<file path="config.mk">
export PLATFORM = ihp-sg13g2
export DESIGN_NAME = au_dispatch_flat
export DESIGN_NICKNAME = d
export VERILOG_FILES = /design/src/rtl/au_pkg.sv /design/src/rtl/au_dispatch_if.sv /design/src/rtl/au_req_fifo.sv /design/src/rtl/au_dispatch.sv /design/src/flat_wrapper.sv
export SDC_FILE = /design/constraint.sdc
export NUM_CORES = 1
export LEC_CHECK = 0
export BUFFER_PORTS_ARGS = -buffer_cell sg13g2_buf_4
export CORE_UTILIZATION = 55
export CTS_BUF_LIST = sg13g2_buf_16
export DETAILED_ROUTE_END_ITERATION = 10
export PLACE_DENSITY = 0.87
export SLEW_MARGIN = 20
export SYNTH_ARGS = -nofsm -noshare
export SYNTH_HDL_FRONTEND = slang
export SYNTH_SLANG_ARGS = --single-unit
</file>
<file path="constraint.sdc">
create_clock -name clk -period 2.01 [get_ports clk]
set_input_delay 0.1005 -clock clk [delete_from_list [all_inputs] [get_ports clk]]
set_output_delay 0.1005 -clock clk [all_outputs]
set_load 0.03 [all_outputs]
</file>
<file path="src/rtl/au_pkg.sv">
// Shared definitions for the arithmetic-unit dispatcher: opcodes, response
// error codes, FSM state encoding and default word geometry.
package au_pkg;

    localparam int W_DEF    = 24;
    localparam int FRAC_DEF = 14;

    localparam logic [1:0] OP_ADD = 2'b00;
    localparam logic [1:0] OP_SUB = 2'b01;
    localparam logic [1:0] OP_MUL = 2'b10;
    localparam logic [1:0] OP_DIV = 2'b11;

    localparam logic [1:0] ERR_OK  = 2'b00;
    localparam logic [1:0] ERR_TMO = 2'b01;
    localparam logic [1:0] ERR_DZ  = 2'b10;

    typedef enum logic [1:0] {
        ST_IDLE  = 2'b00,
        ST_ISSUE = 2'b01,
        ST_WAIT  = 2'b10,
        ST_RESP  = 2'b11
    } state_e;

    // A divide whose divisor magnitude is zero is flagged; the sign bit is
    // ignored so that -0 is treated the same as +0.
    function automatic logic is_div_zero(input logic [1:0] op, input logic mag_zero);
        return (op == OP_DIV) && mag_zero;
    endfunction

endpackage

</file>
<file path="src/rtl/au_dispatch_if.sv">
// Request / AU / response bundle of the dispatcher. The slave modport is the
// dispatcher's view, the master modport is the surrounding system's view.
interface au_dispatch_if import au_pkg::*; #(parameter int W = W_DEF);

    logic           req_valid;
    logic           req_ready;
    logic [1:0]     req_op;
    logic [W-1:0]   req_r;
    logic [W-1:0]   req_s;
    logic [3:0]     req_tag;

    logic           au_start;
    logic [1:0]     au_ctl_d;
    logic [W-1:0]   au_R;
    logic [W-1:0]   au_S;
    logic [W-1:0]   au_I;
    logic [W-1:0]   au_result;
    logic           au_done;
    logic           au_busy;

    logic           rsp_valid;
    logic           rsp_ready;
    logic [W-1:0]   rsp_data;
    logic [3:0]     rsp_tag;
    logic [1:0]     rsp_err;

    logic           idle;

    modport slave (
        input  req_valid, req_op, req_r, req_s, req_tag,
        input  au_result, au_done, au_busy,
        input  rsp_ready,
        output req_ready,
        output au_start, au_ctl_d, au_R, au_S, au_I,
        output rsp_valid, rsp_data, rsp_tag, rsp_err,
        output idle
    );

    modport master (
        output req_valid, req_op, req_r, req_s, req_tag,
        output au_result, au_done, au_busy,
        output rsp_ready,
        input  req_ready,
        input  au_start, au_ctl_d, au_R, au_S, au_I,
        input  rsp_valid, rsp_data, rsp_tag, rsp_err,
        input  idle
    );

endinterface

</file>
<file path="src/rtl/au_req_fifo.sv">
// Request queue for the dispatcher. Entries are packed {op, r, s, tag}.
// The head entry is visible combinationally on pop_data_o (first-word
// fall-through); a push into an empty queue is only visible the next cycle.
module au_req_fifo import au_pkg::*; #(
    parameter int W     = W_DEF,
    parameter int DEPTH = 4
) (
    input  logic             clk,
    input  logic             rst,
    input  logic             push_i,
    input  logic [2*W+5:0]   push_data_i,
    input  logic             pop_i,
    output logic [2*W+5:0]   pop_data_o,
    output logic             full_o,
    output logic             empty_o
);

    localparam int AW = $clog2(DEPTH);

    logic [AW-1:0]   wr_ptr_q, wr_ptr_d;
    logic [AW-1:0]   rd_ptr_q, rd_ptr_d;
    logic [AW:0]     count_q,  count_d;
    logic [2*W+5:0]  mem_q [DEPTH];
    logic [2*W+5:0]  mem_d [DEPTH];
    logic            push_s;
    logic            pop_s;

    assign full_o     = (count_q == (AW+1)'(DEPTH));
    assign empty_o    = (count_q == '0);
    assign pop_data_o = mem_q[rd_ptr_q];

    // Next pointers, occupancy and storage contents
    always_comb begin
        push_s   = push_i && !full_o;
        pop_s    = pop_i && !empty_o;
        mem_d    = mem_q;
        wr_ptr_d = wr_ptr_q;
        rd_ptr_d = rd_ptr_q;
        count_d  = count_q;
        if (push_s) begin
            mem_d[wr_ptr_q] = push_data_i;
            wr_ptr_d        = wr_ptr_q + AW'(1);
        end else begin
            wr_ptr_d = wr_ptr_q;
        end
        if (pop_s) begin
            rd_ptr_d = rd_ptr_q + AW'(1);
        end else begin
            rd_ptr_d = rd_ptr_q;
        end
        case ({push_s, pop_s})
            2'b10:   count_d = count_q + (AW+1)'(1);
            2'b01:   count_d = count_q - (AW+1)'(1);
            default: count_d = count_q;
        endcase
    end

    // Pointer and occupancy registers; reset empties the queue
    always_ff @(posedge clk) begin
        if (rst) begin
            wr_ptr_q <= '0;
            rd_ptr_q <= '0;
            count_q  <= '0;
        end else begin
            wr_ptr_q <= wr_ptr_d;
            rd_ptr_q <= rd_ptr_d;
            count_q  <= count_d;
        end
    end

    // Entry storage; contents are don't-care while the slot is unoccupied
    always_ff @(posedge clk) begin
        mem_q <= mem_d;
    end

endmodule

</file>
<file path="src/rtl/au_dispatch.sv">
// Dispatcher that queues arithmetic requests and feeds them one at a time to
// an external arithmetic unit, returning tagged responses in request order.
// A response carries the AU result, a timeout indication if the AU never
// completes, or a divide-by-zero flag alongside the AU's own output.
module au_dispatch import au_pkg::*; #(
    parameter int W       = W_DEF,
    parameter int FRAC    = FRAC_DEF,
    parameter int DEPTH   = 4,
    parameter int TIMEOUT = 64
) (
    input  logic        clk,
    input  logic        rst,
    au_dispatch_if.slave bus
);

    localparam int CW = $clog2(TIMEOUT + 1);

    logic            fifo_full_s;
    logic            fifo_empty_s;
    logic            fifo_pop_s;
    logic            fifo_push_s;
    logic [2*W+5:0]  fifo_wdata_s;
    logic [2*W+5:0]  fifo_rdata_s;
    logic [1:0]      head_op_s;
    logic [W-1:0]    head_r_s;
    logic [W-1:0]    head_s_s;
    logic [3:0]      head_tag_s;

    state_e          state_q,     state_d;
    logic [1:0]      op_q,        op_d;
    logic [W-1:0]    r_q,         r_d;
    logic [W-1:0]    s_q,         s_d;
    logic [3:0]      tag_q,       tag_d;
    logic            start_q,     start_d;
    logic [CW-1:0]   tmo_q,       tmo_d;
    logic            rsp_valid_q, rsp_valid_d;
    logic [W-1:0]    rsp_data_q,  rsp_data_d;
    logic [3:0]      rsp_tag_q,   rsp_tag_d;
    logic [1:0]      rsp_err_q,   rsp_err_d;

    assign fifo_push_s  = bus.req_valid && !fifo_full_s;
    assign fifo_wdata_s = {bus.req_op, bus.req_r, bus.req_s, bus.req_tag};
    assign head_op_s    = fifo_rdata_s[2*W+5 -: 2];
    assign head_r_s     = fifo_rdata_s[2*W+3 -: W];
    assign head_s_s     = fifo_rdata_s[W+3 -: W];
    assign head_tag_s   = fifo_rdata_s[3:0];

    au_req_fifo #(
        .W     (W),
        .DEPTH (DEPTH)
    ) u_req_fifo (
        .clk         (clk),
        .rst         (rst),
        .push_i      (fifo_push_s),
        .push_data_i (fifo_wdata_s),
        .pop_i       (fifo_pop_s),
        .pop_data_o  (fifo_rdata_s),
        .full_o      (fifo_full_s),
        .empty_o     (fifo_empty_s)
    );

    // Next-state, issue latching, timeout counting and response capture
    always_comb begin
        state_d     = state_q;
        op_d        = op_q;
        r_d         = r_q;
        s_d         = s_q;
        tag_d       = tag_q;
        start_d     = 1'b0;
        tmo_d       = tmo_q;
        rsp_valid_d = rsp_valid_q;
        rsp_data_d  = rsp_data_q;
        rsp_tag_d   = rsp_tag_q;
        rsp_err_d   = rsp_err_q;
        fifo_pop_s  = 1'b0;
        case (state_q)
            ST_IDLE: begin
                // Only registered FIFO occupancy is used here, so a push
                // into an empty queue never bypasses to the AU.
                if (!fifo_empty_s && !bus.au_busy) begin
                    fifo_pop_s = 1'b1;
                    op_d       = head_op_s;
                    r_d        = head_r_s;
                    s_d        = head_s_s;
                    tag_d      = head_tag_s;
                    start_d    = 1'b1;
                    state_d    = ST_ISSUE;
                end else begin
                    state_d = ST_IDLE;
                end
            end
            ST_ISSUE: begin
                tmo_d   = '0;
                state_d = ST_WAIT;
            end
            ST_WAIT: begin
                if (bus.au_done) begin
                    rsp_valid_d = 1'b1;
                    rsp_data_d  = bus.au_result;
                    rsp_tag_d   = tag_q;
                    rsp_err_d   = is_div_zero(op_q, s_q[W-2:0] == '0) ? ERR_DZ : ERR_OK;
                    state_d     = ST_RESP;
                end else if (tmo_q == CW'(TIMEOUT - 1)) begin
                    rsp_valid_d = 1'b1;
                    rsp_data_d  = '0;
                    rsp_tag_d   = tag_q;
                    rsp_err_d   = ERR_TMO;
                    state_d     = ST_RESP;
                end else begin
                    tmo_d = tmo_q + CW'(1);
                end
            end
            ST_RESP: begin
                if (bus.rsp_ready) begin
                    rsp_valid_d = 1'b0;
                    state_d     = ST_IDLE;
                end else begin
                    state_d = ST_RESP;
                end
            end
            default: begin
                state_d = ST_IDLE;
            end
        endcase
    end

    // State, issue and response registers with synchronous reset
    always_ff @(posedge clk) begin
        if (rst) begin
            state_q     <= ST_IDLE;
            op_q        <= '0;
            r_q         <= '0;
            s_q         <= '0;
            tag_q       <= '0;
            start_q     <= 1'b0;
            tmo_q       <= '0;
            rsp_valid_q <= 1'b0;
            rsp_data_q  <= '0;
            rsp_tag_q   <= '0;
            rsp_err_q   <= '0;
        end else begin
            state_q     <= state_d;
            op_q        <= op_d;
            r_q         <= r_d;
            s_q         <= s_d;
            tag_q       <= tag_d;
            start_q     <= start_d;
            tmo_q       <= tmo_d;
            rsp_valid_q <= rsp_valid_d;
            rsp_data_q  <= rsp_data_d;
            rsp_tag_q   <= rsp_tag_d;
            rsp_err_q   <= rsp_err_d;
        end
    end

    assign bus.req_ready = !fifo_full_s;
    assign bus.au_start  = start_q;
    assign bus.au_ctl_d  = op_q;
    assign bus.au_R      = r_q;
    assign bus.au_S      = s_q;
    assign bus.au_I      = '0;
    assign bus.rsp_valid = rsp_valid_q;
    assign bus.rsp_data  = rsp_data_q;
    assign bus.rsp_tag   = rsp_tag_q;
    assign bus.rsp_err   = rsp_err_q;
    assign bus.idle      = fifo_empty_s && (state_q == ST_IDLE) && !rsp_valid_q;

endmodule

</file>
<file path="src/flat_wrapper.sv">
// flat-port wrapper written by rule: the top's interface ports become plain ports
module au_dispatch_flat import au_pkg::*;
#(
    parameter int W       = W_DEF,
    parameter int FRAC    = FRAC_DEF,
    parameter int DEPTH   = 4,
    parameter int TIMEOUT = 64
)
  (clk, rst, bus_req_valid, bus_req_op, bus_req_r, bus_req_s, bus_req_tag, bus_au_result, bus_au_done, bus_au_busy, bus_rsp_ready, bus_req_ready, bus_au_start, bus_au_ctl_d, bus_au_R, bus_au_S, bus_au_I, bus_rsp_valid, bus_rsp_data, bus_rsp_tag, bus_rsp_err, bus_idle);
  au_dispatch_if #(.W(W)) bus_i ();
  input  logic clk;
  input  logic rst;
  input wire logic [$bits(bus_i.req_valid)-1:0] bus_req_valid;
  input wire logic [$bits(bus_i.req_op)-1:0] bus_req_op;
  input wire logic [$bits(bus_i.req_r)-1:0] bus_req_r;
  input wire logic [$bits(bus_i.req_s)-1:0] bus_req_s;
  input wire logic [$bits(bus_i.req_tag)-1:0] bus_req_tag;
  input wire logic [$bits(bus_i.au_result)-1:0] bus_au_result;
  input wire logic [$bits(bus_i.au_done)-1:0] bus_au_done;
  input wire logic [$bits(bus_i.au_busy)-1:0] bus_au_busy;
  input wire logic [$bits(bus_i.rsp_ready)-1:0] bus_rsp_ready;
  output wire logic [$bits(bus_i.req_ready)-1:0] bus_req_ready;
  output wire logic [$bits(bus_i.au_start)-1:0] bus_au_start;
  output wire logic [$bits(bus_i.au_ctl_d)-1:0] bus_au_ctl_d;
  output wire logic [$bits(bus_i.au_R)-1:0] bus_au_R;
  output wire logic [$bits(bus_i.au_S)-1:0] bus_au_S;
  output wire logic [$bits(bus_i.au_I)-1:0] bus_au_I;
  output wire logic [$bits(bus_i.rsp_valid)-1:0] bus_rsp_valid;
  output wire logic [$bits(bus_i.rsp_data)-1:0] bus_rsp_data;
  output wire logic [$bits(bus_i.rsp_tag)-1:0] bus_rsp_tag;
  output wire logic [$bits(bus_i.rsp_err)-1:0] bus_rsp_err;
  output wire logic [$bits(bus_i.idle)-1:0] bus_idle;
  assign bus_i.req_valid = bus_req_valid;
  assign bus_i.req_op = bus_req_op;
  assign bus_i.req_r = bus_req_r;
  assign bus_i.req_s = bus_req_s;
  assign bus_i.req_tag = bus_req_tag;
  assign bus_i.au_result = bus_au_result;
  assign bus_i.au_done = bus_au_done;
  assign bus_i.au_busy = bus_au_busy;
  assign bus_i.rsp_ready = bus_rsp_ready;
  assign bus_req_ready = bus_i.req_ready;
  assign bus_au_start = bus_i.au_start;
  assign bus_au_ctl_d = bus_i.au_ctl_d;
  assign bus_au_R = bus_i.au_R;
  assign bus_au_S = bus_i.au_S;
  assign bus_au_I = bus_i.au_I;
  assign bus_rsp_valid = bus_i.rsp_valid;
  assign bus_rsp_data = bus_i.rsp_data;
  assign bus_rsp_tag = bus_i.rsp_tag;
  assign bus_rsp_err = bus_i.rsp_err;
  assign bus_idle = bus_i.idle;
  au_dispatch #(.W(W), .FRAC(FRAC), .DEPTH(DEPTH), .TIMEOUT(TIMEOUT)) u_core (.clk(clk), .rst(rst), .bus(bus_i));
endmodule
</file>
==> results of run 1 <==
## flip-flops by register name (all words and copies together) (netlist names)
signal / cells
u_core.u_req_fifo.mem_q: 216
u_core.bus.au_R: 24
u_core.bus.au_S: 24
u_core.bus.rsp_data: 24
u_core.tmo_q: 7
u_core.bus.rsp_tag: 4
u_core.tag_q: 4
u_core.u_req_fifo.count_q: 3
u_core.bus.au_ctl_d: 2
u_core.bus.rsp_err: 2
u_core.state_q: 2
u_core.u_req_fifo.rd_ptr_q: 2
u_core.u_req_fifo.wr_ptr_q: 2
u_core.bus.au_start: 1
u_core.bus.rsp_valid: 1
## cells in the mapped netlist, drive strengths merged
cell type    n
xor2         1
mux4        54
mux2       225
buf         95
a221oi       2
dfrbpq     318
and4         1
nand2b       3
nand3        6
nor2        17
nor3        12
nand3b       3
nor2b       10
nor4         8
a21o         2
o21ai       28
xnor2        3
or3          1
tiehi        1
tielo        1
nand2      140
or4          1
and3         6
nand4        3
and2         3
inv         33
a21oi       64
## cell usage in the layout, fill, tap and decap left out, types with 2 or more instances in the layout
cell and n:
nor3_1 9, buf_2 12, nor2_1 16, nand3_1 6
and2_1 3, nand3b_1 3, mux4_1 54, a21oi_2 41
o21ai_1 28, and3_1 6, tielo 24, nand2b_1 3
nand2_1 100, buf_8 3, nor2b_1 9, buf_16 49
nor4_1 8, inv_1 33, tiehi 318, nand2_2 40
nor3_2 3, xnor2_1 3, buf_4 169, dfrbpq_1 318
nand4_1 3, buf_1 84, mux2_1 225, a21oi_1 23
dlygate4sd3_1 25, a221oi_1 2
## worst paths after layout
kind,from,to,slack (ps),depth (start not counted)
max,u_core.tmo_q[0],u_core.bus.rsp_data[12],510,5
min reg2reg,u_core.tmo_q[6],u_core.tmo_q[6],300,2
max reg2reg,u_core.tmo_q[0],u_core.bus.rsp_data[12],510,5
min,bus_au_result[12],u_core.bus.rsp_data[12],40,3
## per-stage QoR
step,std cells,power [uW]
final,1629,18700
after global routing,1629,19200
after CTS,1629,18700
after detailed placement,1554,13300
after global placement,1554,13200
after floorplan,1381,12700
## power by group through the flow
stage / combinational (uW) / sequential (uW) / clock, uW
6_report: 2330 / 11000 / 5350
5_1_grt: 2510 / 11100 / 5600
4_1_cts: 2330 / 11000 / 5370
3_5_place_dp: 2270 / 11100 / 0
3_3_place_gp: 2210 / 11000 / 0
2_1_floorplan: 1770 / 10900 / 0
## worst max-delay path, cell delays in order, from the launching register on
cell	delay, ps
dfrbpq_1	220
nand4_1	180
o21ai_1	400
a21o_2	270
buf_1	190
o21ai_1	110
## layout make-up
type / instances / area [um^2] / share of cell area [%]
multi-input combinational: 593 / 9210 / 27.6
timing repair buffer: 293 / 3650 / 11.0
clock buffer: 49 / 2220 / 6.67
tie: 342 / 2480 / 7.45
inverter: 33 / 180 / 0.539
clock inverter: 1 / 7.26 / 0.0218
sequential: 318 / 15600 / 46.7
## cells by family after synthesis
family | after synthesis
XOR/XNOR | 4
flip-flops | 318
multiplexers | 279
buffers and inverters | 128
other | 2
AND/OR/NAND/NOR | 214
AO/OA/AOI/OAI | 96
## per-layer routing
layer   vias up  wire [um]  GRT usage (%)
Metal2     4122      26500           25.1
Metal1     4800          -              -
Metal3      129      20800           14.8
Metal5        -          0              0
Metal4        0        749          0.127
## what timing repair did
| item | 4_1_cts | 5_1_grt |
|---|---|---|
| endpoints found under the hold margin | 25 | 0 |
| gates resized for setup | 0 | 0 |
| hold buffers | 25 | 0 |
==> results.md, run 1 <==
- Pint: 15400 uW
- Period minus WS final: 1500 ps
- Reg power frac: 58.9%
- Fin worst setup slack: 508 ps
- Slew Viols, Final: 0
- Routed vias: 9051
- Clock power share: 28.6%
- Sequential area share after synthesis: 58.8%
- Fraction of synthesized area in multiplexers: 23.2%
- WP data required: 2140 ps
- I/O Pins: 192
- Largest area contributor in the netlist: dfrbpq_1
- Routed vias/inst: 5.56
- Total wire length: 48.1 mm
- Worst-path maximum fanout: 8
- Design area: 33300 um^2
- Postcts setup bufs: 0
- Clock buffer depth: 3
- VDD IR max: 12500 uV
- DRT iter0 DRCs: 460
- Placer congestion estimate: 0.493
- Die area: 64800 um^2
- Post-synthesis instance total: 1041
- Die H: 255 um
- Max-cap violations: 0
- Sw Ratio: 17.7%
- CP Capture Type: flip-flop
- Combinational share of power: 12.5%
- Status: completed
- Inserted Clock Buffers: 49
- Rel. slew slack: 81.7%
- Antenna-violating nets left: 0
- First-pass GRT wire length: 73.9 mm
- Core Area: 47200 um^2
- Leak: 1.15 uW
- Port Buf Inserts: 167
- CTS tree: built
- Power per cell area: 561 nW/um^2
- CP arrival: 1630 ps
- Final Hold Fails: 0
- Final TNS setup: 0 ps
- Max Fclk: 666 MHz
- Initial Util: 56.2%
- Yosys reg bits: 318
- Placement Setup Slack: 550 ps
- Total gr overflow: 0
- Pin count of the biggest net entering global routing: 9
- Drt drc: 0
- Post-synthesis simple-gate area fraction: 7.17%
- Initial antenna violation count: 0
- Nets: 1714
- Final period util: 74.8%
- Die X: 255 um
- Vias in the first global route: 9867
- Std-Cell Rows: 57
- Number of iterations in the first detailed-routing pass: 4
- Antenna cell count: 0
- Largest family of logic cells by synthesized area: multiplexers
- Compound-Gate Fraction of Synth Area: 4.20%
- Post-synth top area share: 58.8%
- Switching power: 3300 uW
- Synthesis Warnings: 1
- Crit start category: flip-flop
- Total track usage: 9.74%
- RSZ-0062 raised after global routing: false
- Sink Count: 318
- Syn_area_per_cell: 25.5 um^2
- Post-Syn Area: 26500 um^2
- N_taps: 0
- Layout cell share with drive strength beyond 1: 19.8%
- Xor/xnor cell area share of the yosys netlist: 0.219%
- Worst-Skew Late Latency: 260 ps
- DP Area: 30700 um^2
- Max Clock Skew: 5.32 ps
- Reg clk slew, reported paths: 20 ps
- Hold WS: 39.6 ps
- Max-fanout violation count: 0
- Min-delay worst type: primary input to flip-flop
- H-tree lvl count: 3
- Final design utilization: 70.7%
- Cell variety after synth: 37
- # fillers: 1873
- Synth top area cells: dfrbpq_1 (59%), mux2_1 (15%), mux4_1 (7.8%)
- Least-Margin Pin Slew: 460 ps
- Area delta synth->final: 25.7%
- CP Class: flip-flop to flip-flop
- Final setup viols: 0
- DR WL/cell: 29.5 um
- CTS root buffer: buf_16
- Detailed placer's ending HPWL: 35.9 mm
Power figures use the tool's default switching activity.
==> inputs of run 2 (changes only) <==
- clock period: 2.01 -> 1.4 ns (I/O delays scaled with it)
==> run 2 against run 1 <==
Die area is the same. First-iteration DRC count down 11%. Critical path depth is the same. Combinational power up 51%. Worst setup slack lost 430 ps. Sequential cell count did not move. Design area rose by 3.4%. Clock skew fell by 1.3 ps. Maximum frequency up 14%. Cell count is 3.8% higher. Largest cell class unchanged. Largest power group unchanged.
==> results.md, run 2 (synthesis results as in run 1) <==
- WP data required: 1540 ps (-600 ps)
- Crit Reg-Reg Startpoint: u_core.tmo_q[0]
- Power per cell area: 784 nW/um^2 (+40%)
- N_taps: 0 (unchanged)
- Die area: 64800 um^2 (unchanged)
- Status: completed
- Combinational share of power: 13.0% (+0.5 points)
- Pint: 22200 uW (+44%)
- Path depth of the worst reg2reg path: 5 (unchanged)
- Detailed placer's ending HPWL: 36.5 mm (+1.5%)
- Multi-input logic area: 9210 um^2 (unchanged)
- Total track usage: 9.90% (+0.16 points)
- PostCTS Resize Cnt: 0 (unchanged)
- Max-fanout violation count: 0 (unchanged)
- Sink Count: 318 (unchanged)
- Max Fclk: 758 MHz (+14%)
- Area delta synth->final: 30.1%
- Commonest cells after routing, fill and taps aside: dfrbpq_1 (318), tiehi (318), mux2_1 (225)
- Sw Ratio: 17.8% (+0.14 points)
- Core Area: 47200 um^2 (unchanged)
- Initial antenna violation count: 0 (unchanged)
- Max Clock Skew: 4.04 ps (-1.28 ps)
- Least-Margin Pin Slew: 273 ps (-187 ps)
- CP arrival: 1460 ps (-170 ps)
- Nets: 1776 (+3.6%)
- Crit start category: flip-flop
- Port Buf Inserts: 167 (unchanged)
- Inserted Clock Buffers: 49 (unchanged)
- Die H: 255 um (unchanged)
- Routed vias: 9294 (+2.7%)
- Leak: 1.11 uW (-3.6%)
- CTS root buffer: buf_16
- CP Capture Type: flip-flop
- Final period util: 94.3% (+20 points)
- Reg2reg end: u_core.bus.rsp_data[14]
- Final TNS setup: 0 ps (unchanged)
- Final Hold Fails: 0 (unchanged)
- Hold EP: u_core.u_req_fifo.mem_q[152]
- Rel. slew slack: 89.1% (+7.5 points)
- Max-cap violations: 0 (unchanged)
- Die X: 255 um (unchanged)
- Top reg by flops: u_core.u_req_fifo.mem_q
- Min-delay worst type: primary input to flip-flop
- Std-Cell Rows: 57 (unchanged)
- Antenna-violating nets left: 0 (unchanged)
- Total wire length: 49.3 mm (+2.6%)
- Initial Util: 56.2% (unchanged)
- Placer congestion estimate: 0.504 (+2.3%)
- DR WL/cell: 29.2 um (-1.2%)
- H-tree lvl count: 3 (unchanged)
- Switching power: 4810 uW (+46%)
- CP Class: flip-flop to flip-flop
- Antenna cell count: 0 (unchanged)
- Vias in the first global route: 10.3k (+3.9%)
- Reg power frac: 58.5% (-0.4 points)
- Worst-path maximum fanout: 8 (unchanged)
- VDD IR max: 27400 uV (+120%)
- Hold path depth: 2 (-1)
- Drt drc: 0 (unchanged)
- I/O Pins: 192 (unchanged)
- Flop2flop setup slack: 80 ps (-430 ps)
- Number of flip-flops in the largest register: 216 (unchanged)
- # fillers: 1793 (-4.3%)
- Pin count of the biggest net entering global routing: 9 (unchanged)
- First-pass GRT wire length: 75.5 mm (+2.2%)
- Layout cell share with drive strength beyond 1: 21.2% (+1.4 points)
- CTS tree: built
- Number of iterations in the first detailed-routing pass: 6 (+2)
- Final design utilization: 73.1% (+2.4 points)
- Worst-Skew Late Latency: 260 ps (about the same)
- Clock power share: 28.5% (about the same)
- Tot Pwr: 27000 uW (+45%)
- Reg clk slew, reported paths: 20 ps (about the same)
- FF/Latch Area: 15600 um^2 (unchanged)
- Slew Viols, Final: 0 (unchanged)
- Total gr overflow: 0 (unchanged)
- Final setup viols: 0 (unchanged)
- Period minus WS final: 1320 ps (-183 ps)
- Clock buffer depth: 3 (unchanged)
- HP Start: bus_req_r[16]
- DRT iter0 DRCs: 408 (-11%)
- Routed vias/inst: 5.50 (-1.1%)
-- run 2: power by group through the flow --
stage / Clock, uW / Sequential [uW] / Combinational, uW
after floorplan: 0 / 15700 / 2540
after global placement: 0 / 15800 / 3230
after detailed placement: 0 / 15900 / 3320
after CTS: 7740 / 15800 / 3500
after global routing: 8060 / 16000 / 3770
final: 7710 / 15800 / 3520
-- run 2: final cells by class --
cell class,instances,share of cell area [%]
Clock buffer,49,6.45
Clock inverter,1,0.0210
Inverter,33,0.521
Multi-Input combinational cell,593,26.7
Sequential cell,318,45.2
Tie cell,342,7.20
Timing Repair Buffer,355,13.9
-- run 2: what timing repair did --
| action | CTS | global route |
|---|---|---|
| hold buffers | 75 | 0 |
| endpoints found under the hold margin | 178 | 0 |
| setup buffers | 0 | 3 |
| endpoints found under the setup margin | 0 | 18 |
-- run 2: how the worst max path moves through the flow --
stage	start	slack (ps)	end	depth (start not counted)
floorplan	u_core.u_req_fifo.rd_ptr_q[0]	350	u_core.bus.au_R[13]	6
global placement	u_core.state_q[1]	130	u_core.bus.au_R[5]	6
detailed placement	u_core.tmo_q[0]	80	u_core.bus.rsp_data[17]	5
CTS	u_core.tmo_q[0]	60	u_core.bus.rsp_data[17]	5
global route	u_core.tmo_q[0]	-10	u_core.bus.rsp_data[14]	5
finish	u_core.tmo_q[0]	80	u_core.bus.rsp_data[14]	5
-- run 2: worst max-delay path, cell delays in order (launching register included) --
cell and delay (ps):
dfrbpq_1 250, nand4_1 210, o21ai_1 230, a21o_2 220, buf_1 200, o21ai_1 100
-- run 2: metrics by stage --
stage	setup slack (ps)	hold WS (ps)	area, um^2	cells
floorplan	354	153	29000	1381
global placement	133	230	31000	1563
detailed placement	75.9	236	31000	1563
CTS	60.4	1.69	34500	1688
global route	-11.8	0.721	34500	1691
finish	80.5	24.6	34500	1691
-- run 2: per-layer routing --
metal | wire length (um) | track usage, %
Metal2 | 28100 | 25.8
Metal3 | 20600 | 14.9
Metal4 | 701 | 0.0468
Metal5 | 12 | 0
